==> src/rtl/bus_cycle_initiator_if.sv <==
// Processor-side bus bundle: the single-request command channel plus the
// multiplexed bus pins driven by the cycle initiator.
interface bus_cycle_initiator_if #(
  parameter int ADDR_W = 20,
  parameter int DATA_W = 16
);
  // command channel
  logic              req_valid;
  logic              req_ready;
  logic              req_we;
  logic [ADDR_W-1:0] req_addr;
  logic [DATA_W-1:0] req_wdata;
  logic              done;
  logic              err;
  logic [DATA_W-1:0] rdata;
  // bus pins
  logic              bus_ale;
  logic [ADDR_W-1:0] bus_addr;
  logic              bus_rd_n;
  logic              bus_wr_n;
  logic [DATA_W-1:0] bus_dout;
  logic              bus_dout_oe;
  logic [DATA_W-1:0] bus_din;
  logic              bus_ready;

  modport master (
    input  req_valid, req_we, req_addr, req_wdata, bus_din, bus_ready,
    output req_ready, done, err, rdata,
    output bus_ale, bus_addr, bus_rd_n, bus_wr_n, bus_dout, bus_dout_oe
  );

  modport slave (
    output req_valid, req_we, req_addr, req_wdata, bus_din, bus_ready,
    input  req_ready, done, err, rdata,
    input  bus_ale, bus_addr, bus_rd_n, bus_wr_n, bus_dout, bus_dout_oe
  );
endinterface

==> src/rtl/bus_cycle_initiator.sv <==
// Bus cycle initiator: converts one accepted valid/ready command into a
// T1/T2/Tw/T4 bus cycle, stretching with wait states until the responder
// signals ready and aborting with err after TIMEOUT wait states.
// Every output is either a register or a decode of the state register, so
// bus_ready/bus_din never reach an output combinationally.
module bus_cycle_initiator #(
  parameter int ADDR_W  = 20,
  parameter int DATA_W  = 16,
  parameter int TIMEOUT = 32   // legal range 1..255
) (
  input logic                    clk,
  input logic                    reset_n,
  bus_cycle_initiator_if.master  bus
);

  localparam int                CNT_W     = $clog2(TIMEOUT + 1);
  localparam logic [CNT_W-1:0]  LAST_WAIT = CNT_W'(TIMEOUT - 1);

  typedef enum logic [2:0] {
    S_IDLE,
    S_T1,
    S_T2,
    S_TW,
    S_T4
  } state_t;

  state_t              state_q, state_d;
  logic [ADDR_W-1:0]   addr_q, addr_d;
  logic                we_q, we_d;
  logic [DATA_W-1:0]   wdata_q, wdata_d;
  logic [DATA_W-1:0]   rdata_q, rdata_d;
  logic                abort_q, abort_d;
  logic [CNT_W-1:0]    wait_q, wait_d;
  logic                strobe;

  // State and datapath registers; reset drops any cycle in flight at once.
  always_ff @(posedge clk or negedge reset_n) begin
    if (!reset_n) begin
      state_q <= S_IDLE;
      addr_q  <= '0;
      we_q    <= 1'b0;
      wdata_q <= '0;
      rdata_q <= '0;
      abort_q <= 1'b0;
      wait_q  <= '0;
    end else begin
      state_q <= state_d;
      addr_q  <= addr_d;
      we_q    <= we_d;
      wdata_q <= wdata_d;
      rdata_q <= rdata_d;
      abort_q <= abort_d;
      wait_q  <= wait_d;
    end
  end

  // Next-state: accept in IDLE, sample bus_ready only at the end of T2/Tw.
  always_comb begin
    state_d = state_q;
    addr_d  = addr_q;
    we_d    = we_q;
    wdata_d = wdata_q;
    rdata_d = rdata_q;
    abort_d = abort_q;
    wait_d  = wait_q;
    unique case (state_q)
      S_IDLE: begin
        if (bus.req_valid) begin
          addr_d  = bus.req_addr;
          we_d    = bus.req_we;
          wdata_d = bus.req_wdata;
          abort_d = 1'b0;
          state_d = S_T1;
        end
      end
      S_T1: state_d = S_T2;
      S_T2: begin
        if (bus.bus_ready) begin
          if (!we_q) rdata_d = bus.bus_din;
          state_d = S_T4;
        end else begin
          wait_d  = '0;
          state_d = S_TW;
        end
      end
      S_TW: begin
        if (bus.bus_ready) begin
          if (!we_q) rdata_d = bus.bus_din;
          state_d = S_T4;
        end else if (wait_q == LAST_WAIT) begin
          // Dead responder: finish the cycle with the abort flag, rdata untouched.
          abort_d = 1'b1;
          state_d = S_T4;
        end else begin
          wait_d = wait_q + CNT_W'(1);
        end
      end
      S_T4:    state_d = S_IDLE;
      default: state_d = S_IDLE;
    endcase
  end

  // Strobes are live in T2 and every wait state; ALE never overlaps them.
  assign strobe          = (state_q == S_T2) || (state_q == S_TW);
  assign bus.req_ready   = (state_q == S_IDLE);
  assign bus.bus_ale     = (state_q == S_T1);
  assign bus.bus_addr    = addr_q;
  assign bus.bus_rd_n    = !(strobe && !we_q);
  assign bus.bus_wr_n    = !(strobe && we_q);
  assign bus.bus_dout_oe = strobe && we_q;
  assign bus.bus_dout    = wdata_q;
  assign bus.done        = (state_q == S_T4);
  assign bus.err         = (state_q == S_T4) && abort_q;
  assign bus.rdata       = rdata_q;

endmodule

==> src/flat_wrapper.sv <==
// flat-port wrapper written by rule: the top's interface ports become plain ports
module bus_cycle_initiator_flat 
#(
  parameter int ADDR_W  = 20,
  parameter int DATA_W  = 16,
  parameter int TIMEOUT = 32                        
)
  (clk, reset_n, bus_req_valid, bus_req_we, bus_req_addr, bus_req_wdata, bus_bus_din, bus_bus_ready, bus_req_ready, bus_done, bus_err, bus_rdata, bus_bus_ale, bus_bus_addr, bus_bus_rd_n, bus_bus_wr_n, bus_bus_dout, bus_bus_dout_oe);
  bus_cycle_initiator_if #(.ADDR_W(ADDR_W), .DATA_W(DATA_W)) bus_i ();
  input logic clk;
  input logic reset_n;
  input wire logic [$bits(bus_i.req_valid)-1:0] bus_req_valid;
  input wire logic [$bits(bus_i.req_we)-1:0] bus_req_we;
  input wire logic [$bits(bus_i.req_addr)-1:0] bus_req_addr;
  input wire logic [$bits(bus_i.req_wdata)-1:0] bus_req_wdata;
  input wire logic [$bits(bus_i.bus_din)-1:0] bus_bus_din;
  input wire logic [$bits(bus_i.bus_ready)-1:0] bus_bus_ready;
  output wire logic [$bits(bus_i.req_ready)-1:0] bus_req_ready;
  output wire logic [$bits(bus_i.done)-1:0] bus_done;
  output wire logic [$bits(bus_i.err)-1:0] bus_err;
  output wire logic [$bits(bus_i.rdata)-1:0] bus_rdata;
  output wire logic [$bits(bus_i.bus_ale)-1:0] bus_bus_ale;
  output wire logic [$bits(bus_i.bus_addr)-1:0] bus_bus_addr;
  output wire logic [$bits(bus_i.bus_rd_n)-1:0] bus_bus_rd_n;
  output wire logic [$bits(bus_i.bus_wr_n)-1:0] bus_bus_wr_n;
  output wire logic [$bits(bus_i.bus_dout)-1:0] bus_bus_dout;
  output wire logic [$bits(bus_i.bus_dout_oe)-1:0] bus_bus_dout_oe;
  assign bus_i.req_valid = bus_req_valid;
  assign bus_i.req_we = bus_req_we;
  assign bus_i.req_addr = bus_req_addr;
  assign bus_i.req_wdata = bus_req_wdata;
  assign bus_i.bus_din = bus_bus_din;
  assign bus_i.bus_ready = bus_bus_ready;
  assign bus_req_ready = bus_i.req_ready;
  assign bus_done = bus_i.done;
  assign bus_err = bus_i.err;
  assign bus_rdata = bus_i.rdata;
  assign bus_bus_ale = bus_i.bus_ale;
  assign bus_bus_addr = bus_i.bus_addr;
  assign bus_bus_rd_n = bus_i.bus_rd_n;
  assign bus_bus_wr_n = bus_i.bus_wr_n;
  assign bus_bus_dout = bus_i.bus_dout;
  assign bus_bus_dout_oe = bus_i.bus_dout_oe;
  bus_cycle_initiator #(.ADDR_W(ADDR_W), .DATA_W(DATA_W), .TIMEOUT(TIMEOUT)) u_core (.clk(clk), .reset_n(reset_n), .bus(bus_i));
endmodule
==> config.mk <==
export PLATFORM = asap7
export DESIGN_NAME = bus_cycle_initiator_flat
export DESIGN_NICKNAME = d
export VERILOG_FILES = /design/src/rtl/bus_cycle_initiator_if.sv /design/src/rtl/bus_cycle_initiator.sv /design/src/flat_wrapper.sv
export SDC_FILE = /design/constraint.sdc
export NUM_CORES = 1
export LEC_CHECK = 0
export BUFFER_PORTS_ARGS = -buffer_cell BUFx2_ASAP7_75t_R
export CORE_MARGIN = 1
export CORE_UTILIZATION = 51
export CORNER = TC
export CTS_BUF_LIST = BUFx16f_ASAP7_75t_R
export CTS_CLUSTER_SIZE = 8
export DETAILED_ROUTE_END_ITERATION = 7
export PLACE_DENSITY = 0.86
export SETUP_SLACK_MARGIN = 50.0
export SYNTH_ARGS = -nofsm -noshare
export SYNTH_HDL_FRONTEND = slang
export SYNTH_SLANG_ARGS = --single-unit
==> constraint.sdc <==
# times in ps, capacitances in fF
create_clock -name clk -period 300 [get_ports clk]
set_clock_uncertainty 5 [all_clocks]
set_input_delay 75 -clock clk [delete_from_list [all_inputs] [get_ports clk]]
set_output_delay 75 -clock clk [all_outputs]
set_load 1 [all_outputs]
==> results of run 1 <==
-- metrics by stage --
stage	hold slack (ps)	instances	cell area, sq um	setup WS [ps]	util (%)
after floorplan	48.8	351	45.4	54.9	-
after global placement	52.6	524	54.8	46.2	67.8
after detailed placement	52.9	524	54.8	41.3	67.8
after CTS	45.9	547	58.8	20.5	72.7
after global routing	45.0	553	60.0	14.1	74.2
final	45.8	553	60.0	20.4	74.2
-- cell families (layout without fill, tap and decap cells) --
family / after synthesis / count (layout) / share of synthesized area (%)
buf+inv: 77 / 213 / 10.8
compound gates: 69 / 69 / 15.8
other cells: 1 / 63 / 0.103
flops: 63 / 63 / 56.0
simple gates: 79 / 79 / 17.4
-- registers in the layout, summed over array words and instances (netlist names) --
register and cells:
u_core.bus.bus_addr 20, u_core.bus.bus_dout 16, u_core.bus.rdata 16, u_core.wait_q 6, u_core.state_q 3, u_core.abort_q 1
u_core.we_q 1
-- cell type report --
| cell class | instances | area [sq um] | share of cell area [%] |
|---|---|---|---|
| clock buffers | 9 | 2.89 | 4.82 |
| clock inverters | 7 | 0.394 | 0.657 |
| inverters | 61 | 2.70 | 4.50 |
| multi-input cells | 148 | 14.2 | 23.7 |
| flip-flops and latches | 63 | 23.9 | 39.8 |
| well taps | 66 | 1.92 | 3.21 |
| tie cells | 63 | 2.76 | 4.60 |
| repair buffers | 136 | 11.2 | 18.7 |
-- power breakdown --
group	switching, W	internal (W)	leakage, nW
logic	0.000258	0.000330	27.0
registers	0.0000898	0.000406	10.9
clock network	0.000111	0.000210	4.94
-- worst paths after layout --
kind,from,cells after the start,endpoint
hold / removal,bus_req_wdata[10],2,u_core.bus.bus_dout[10]$_DFFE_PN0P_
max in group asynchronous,reset_n,2,u_core.state_q[1]$_DFFE_PN0P_
setup / recovery,u_core.state_q[1]$_DFFE_PN0P_,4,bus_err
hold reg to reg,u_core.abort_q$_DFFE_PN0P_,1,u_core.abort_q$_DFFE_PN0P_
setup reg to reg,u_core.state_q[1]$_DFFE_PN0P_,6,u_core.wait_q[2]$_DFFE_PN0P_
min in group asynchronous,reset_n,2,u_core.bus.bus_dout[3]$_DFFE_PN0P_
-- metal layers --
layer | wire length (um) | share of wire (%) | vias to the layer above
M7 | 0 | 0 | -
M5 | 49 | 5.7 | 0
M1 | - | - | 1211
M4 | 124 | 14 | 54
M3 | 379 | 44 | 224
M2 | 311 | 36 | 1658
M6 | 0 | 0 | 0
-- critical path: cells and delay by family, from the launching register on --
kind                   cells  cell delay (ps)
AND/OR/NAND/NOR            2               48
buffers and inverters      2               43
flip-flops                 1               62
-- cell usage in the layout (no fill, tap or decap) --
| cell | n |
|---|---|
| OR5x1 | 1 |
| NOR2x1 | 43 |
| OA21x2 | 19 |
| OAI21x1 | 3 |
| AND4x1 | 2 |
| INVx3 | 1 |
| BUFx10 | 1 |
| INVx1 | 61 |
| OR4x1 | 4 |
| OAI22x1 | 2 |
| INVx2 | 6 |
| AND2x4 | 1 |
| DFFASRHQNx1 | 63 |
| NOR3x1 | 1 |
| BUFx3 | 16 |
| NAND2x1 | 17 |
| AO21x1 | 38 |
| BUFx2 | 110 |
| BUFx6f | 4 |
| AOI21x1 | 5 |
| OR2x6 | 1 |
| OA211x2 | 1 |
| BUFx12f | 3 |
| AND3x1 | 3 |
| AND2x6 | 1 |
| OR2x2 | 1 |
| BUFx16f | 9 |
| AND2x2 | 1 |
| AO32x1 | 1 |
| BUFx4f | 2 |
| AND3x4 | 1 |
| OR3x2 | 1 |
| TIEHIx1 | 63 |
| OR3x1 | 1 |
-- timing repair --
item	CTS	global route
setup endpoints to repair	57	30
setup buffers	7	4
resized for setup	6	9
cloned	0	2
pin swaps	3	3
hold buffers	0	0
==> flow_summary.json, run 1 <==
{
  "wl_um": 864,
  "ff2ff_setup_slack_ps": 52,
  "grt_max_degree": 64,
  "ctsLongestPathBuffers": 2,
  "htree_levels": 3,
  "drt_first_pass_iters": 3,
  "grt_pass1_wl_um": 1380,
  "arrival_ps": 200,
  "setup_tns_ps": 0,
  "ios": 116,
  "wl_per_cell_um": 1.56,
  "grt_use_m2_pct": 19.2,
  "ys.warnings.count": 1,
  "clock_sinks": 63,
  "maxSlewViolCount": 0,
  "synth-seq-cells": 63,
  "synth_top_area_cell": "DFFASRHQNx1",
  "final.period_utilization_pct": 93.2,
  "grt_busiest_layer": "M2",
  "ys_seq_area_share_pct": 56.0,
  "setup_violations": 0,
  "min_period_ps": 280,
  "synthTopCellsByArea": "DFFASRHQNx1 (56%), NOR2x1 (8.8%), AO21x1 (7.8%), INVx1 (6.3%), OA21x2 (4.5%)",
  "route.detailed.drc": 0,
  "grt.overflow.total": 0,
  "clockRootBuffer": "BUFx16f",
  "max_freq_mhz": 3580,
  "netlist-cell-type-count": 27,
  "start_kind": "flop",
  "drive_gt1_share_pct": 36.8,
  "m4_usage_pct": 4.44,
  "syn_to_final_growth_pct": 40.5,
  "p_total_w": 0.00141,
  "synthFlopType": "DFFASRHQNx1",
  "max_stage_delay_ps": 62,
  "synth_area_sq_um": 42.7,
  "synthCells": 289,
  "drt-vias-per-instance": 5.69,
  "core.rowCount": 33,
  "fillers": 402,
  "synth_top_cell_area_share_pct": 56.0,
  "vias": 3147,
  "cp-end-kind": "output port",
  "use_m3_pct": 15.0,
  "initial_core_util_pct": 52.8,
  "cts.clk_slew.worst_paths_ps": 10,
  "core_sq_um": 80.8,
  "grt_pass1_vias": 2994,
  "status": "finished, final reports clean",
  "p_per_area_nw_per_um2": 23400,
  "drv_cap": 0,
  "criticalPathCategory": "flop to output port",
  "min_path_type": "primary input to flop",
  "synth_commonest_cells": "DFFASRHQNx1 (63), INVx1 (61), NOR2x1 (43), AO21x1 (38), OA21x2 (19)",
  "hpwl_um": 637,
  "gp_congestion": 0.536,
  "drt_iter0_markers": 100,
  "track_usage_pct": 8.57,
  "cp_max_fo": 5,
  "yosysMostFrequentCell": "DFFASRHQNx1",
  "worst_pin_slew_ps": 113,
  "cp_common_cell": "BUFx3",
  "nNetsFinal": 539,
  "hold_violations": 0,
  "path_cells": "BUFx3 > AND3x1 > AND2x2 > BUFx3",
  "cp.required_ps": 220,
  "fp.dieW_um": 11.1,
  "ant_nets": 0,
  "slew-limit-headroom_pct": 64.8,
  "critPathSlowestCell": "DFFASRHQNx1",
  "syn_area_per_cell_sq_um": 0.148,
  "antennaDiodeCount": 0,
  "rsz0062_at_grt": "true",
  "die_y_um": 11.1,
  "cts_tree": "built",
  "clkLatencyLatePin_ps": 46,
  "portBuffers": 115,
  "leakage_nw": 42.8,
  "die_area_sq_um": 124,
  "vdd_drop_max_v": 0.00747,
  "cts_buffers": 9,
  "async_reset_ff_share_pct": 100
}
No activity file was read; power rests on OpenSTA's default activity.
==> run 2: changes to the inputs <==
- CORE_ASPECT_RATIO: default -> 1.2
- CORE_UTILIZATION: 51 -> 55
- PLACE_DENSITY: 0.86 -> 0.91
- clock period: 300 -> 330 ps (I/O delays scaled with it)
==> run 2 against run 1 <==
Against the previous run:
- sequential power shrank 8.7%
- cell area fell by 2.5%
- setup slack gained 24 ps
- hold slack worse by 0.88 ps
- flip-flop and latch count unchanged
- critical path type unchanged
==> flow_summary.json, run 2 (synthesized netlist as in run 1, its figures left out) <==
{
  "fp.dieW_um": 10.0,
  "net-switching-power_w": 0.000409,
  "drt_first_pass_iters": 2,
  "final.period_utilization_pct": 86.5,
  "htree_levels": 3,
  "max_freq_mhz": 3500,
  "cp-end-kind": "output port",
  "setup_violations": 0,
  "path_delay_family": "flip-flops",
  "grt.overflow.total": 0,
  "die_area_sq_um": 117,
  "layout_commonest_cell": "BUFx2",
  "intPower_w": 0.000830,
  "crit_buf_inv": 2,
  "gp_congestion": 0.548,
  "hold_violations": 0,
  "clock_sinks": 63,
  "core_sq_um": 75.5,
  "drt_iter0_markers": 69,
  "hold_buffers": 0,
  "criticalPathCategory": "flop to output port",
  "path_cells": "BUFx3 > AND3x1 > AND2x2 > BUFx3",
  "slew-limit-headroom_pct": 63.1,
  "nNetsFinal": 530,
  "drv_cap": 0,
  "largest_register_ffs": 20,
  "initial_core_util_pct": 56.5,
  "cts_tree": "built",
  "max_stage_delay_ps": 62,
  "die_y_um": 11.6,
  "switching_share_pct": 33.0,
  "core.rowCount": 35,
  "combPwrFrac_pct": 40.0,
  "route.detailed.drc": 0,
  "ff2ff_setup_slack_ps": 64,
  "clkLatencyLatePin_ps": 45,
  "clockRootBuffer": "BUFx16f",
  "cts.clk_slew.worst_paths_ps": 10,
  "portBuffers": 115,
  "track_usage_pct": 9.00,
  "grt_pass1_wl_um": 1360,
  "arrival_ps": 198,
  "min_period_ps": 285,
  "drt-vias-per-instance": 5.68,
  "cp_common_cell": "BUFx3",
  "setup_tns_ps": 0,
  "start_kind": "flop",
  "worst_pin_slew_ps": 118,
  "hpwl_um": 640,
  "min_path_type": "primary input to asynchronous set/reset pin",
  "cts_buffers": 9,
  "reg2regPathDepth": 6,
  "cp.required_ps": 243,
  "leakage_nw": 39.5,
  "cp_max_fo": 4,
  "ios": 116,
  "seqPwrFrac_pct": 36.6,
  "vdd_drop_max_v": 0.00666,
  "antennaDiodeCount": 0,
  "wl_per_cell_um": 1.51,
  "ctsLongestPathBuffers": 2,
  "p_per_area_nw_per_um2": 21200,
  "maxSlewViolCount": 0,
  "vias": 3105,
  "clockPowerShare_pct": 23.5,
  "r2r-end": "u_core.bus.bus_dout[5]$_DFFE_PN0P_",
  "wl_um": 827,
  "r2r-start": "u_core.state_q[1]$_DFFE_PN0P_",
  "grt_max_degree": 40,
  "critPathSlowestCell": "DFFASRHQNx1",
  "final_cell_mix": "BUFx2 (113), DFFASRHQNx1 (63), TIEHIx1 (63), INVx1 (60), NOR2x1 (43)",
  "status": "finished, final reports clean",
  "rsz0062_at_grt": "true",
  "ant_nets": 0,
  "p_total_w": 0.00124,
  "drive_gt1_share_pct": 35.4,
  "syn_to_final_growth_pct": 37.0,
  "grt_pass1_vias": 2929
}
[run 2: per-stage QoR]
stage	hold WS (ps)	utilization [%]	cell area, sq um	std cells	setup slack (ps)
CTS	50.0	77.4	58.5	547	43.6
finish	44.9	77.4	58.5	547	44.5
global route	48.3	77.4	58.5	547	38.1
floorplan	50.2	-	45.4	351	77.8
detailed placement	53.5	72.3	54.6	526	50.2
global placement	52.9	72.3	54.6	526	55.4
[run 2: per-layer routing]
layer / routed length, um / global-route usage [%]
M2: 293 / 20.3
M3: 365 / 16.1
M4: 118 / 4.44
M5: 50 / 4.15
M6: 0 / 0
M7: 0 / 0
[run 2: how the worst max path moves through the flow]
stage | slack [ps] | depth (start not counted) | start | end
floorplan | 78 | 5 | u_core.state_q[2]$_DFFE_PN0P_ | u_core.bus.rdata[4]$_DFFE_PN0P_
global placement | 55 | 6 | bus_bus_ready | u_core.bus.rdata[5]$_DFFE_PN0P_
detailed placement | 50 | 5 | u_core.state_q[1]$_DFFE_PN0P_ | u_core.bus.bus_dout[5]$_DFFE_PN0P_
CTS | 44 | 4 | u_core.state_q[1]$_DFFE_PN0P_ | bus_err
global route | 38 | 4 | u_core.state_q[0]$_DFFE_PN0P_ | bus_err
finish | 45 | 4 | u_core.state_q[1]$_DFFE_PN0P_ | bus_err
[run 2: power by group through the flow]
| stage | sequential (W) | clock (W) | combinational [W] |
|---|---|---|---|
| 2_1_floorplan | 0.000439 | 0 | 0.000368 |
| 3_3_place_gp | 0.000461 | 0 | 0.000466 |
| 3_5_place_dp | 0.000463 | 0 | 0.000475 |
| 4_1_cts | 0.000453 | 0.000291 | 0.000497 |
| 5_1_grt | 0.000460 | 0.000298 | 0.000524 |
| 6_report | 0.000453 | 0.000291 | 0.000496 |
[run 2: cell type report]
cell class / count / area, sq um
flip-flops and latches: 63 / 23.9
inverters: 61 / 2.70
tie cells: 63 / 2.76
clock buffers: 9 / 2.89
clock inverters: 6 / 0.365
repair buffers: 127 / 9.70
fillers: 348 / 17.1
well taps: 70 / 2.04
multi-input cells: 148 / 14.1
[run 2: timing repair]
action	in CTS	in global routing
resized for setup	3	1
endpoints found under the setup margin	9	5
pin swaps	2	0
setup buffers	6	0
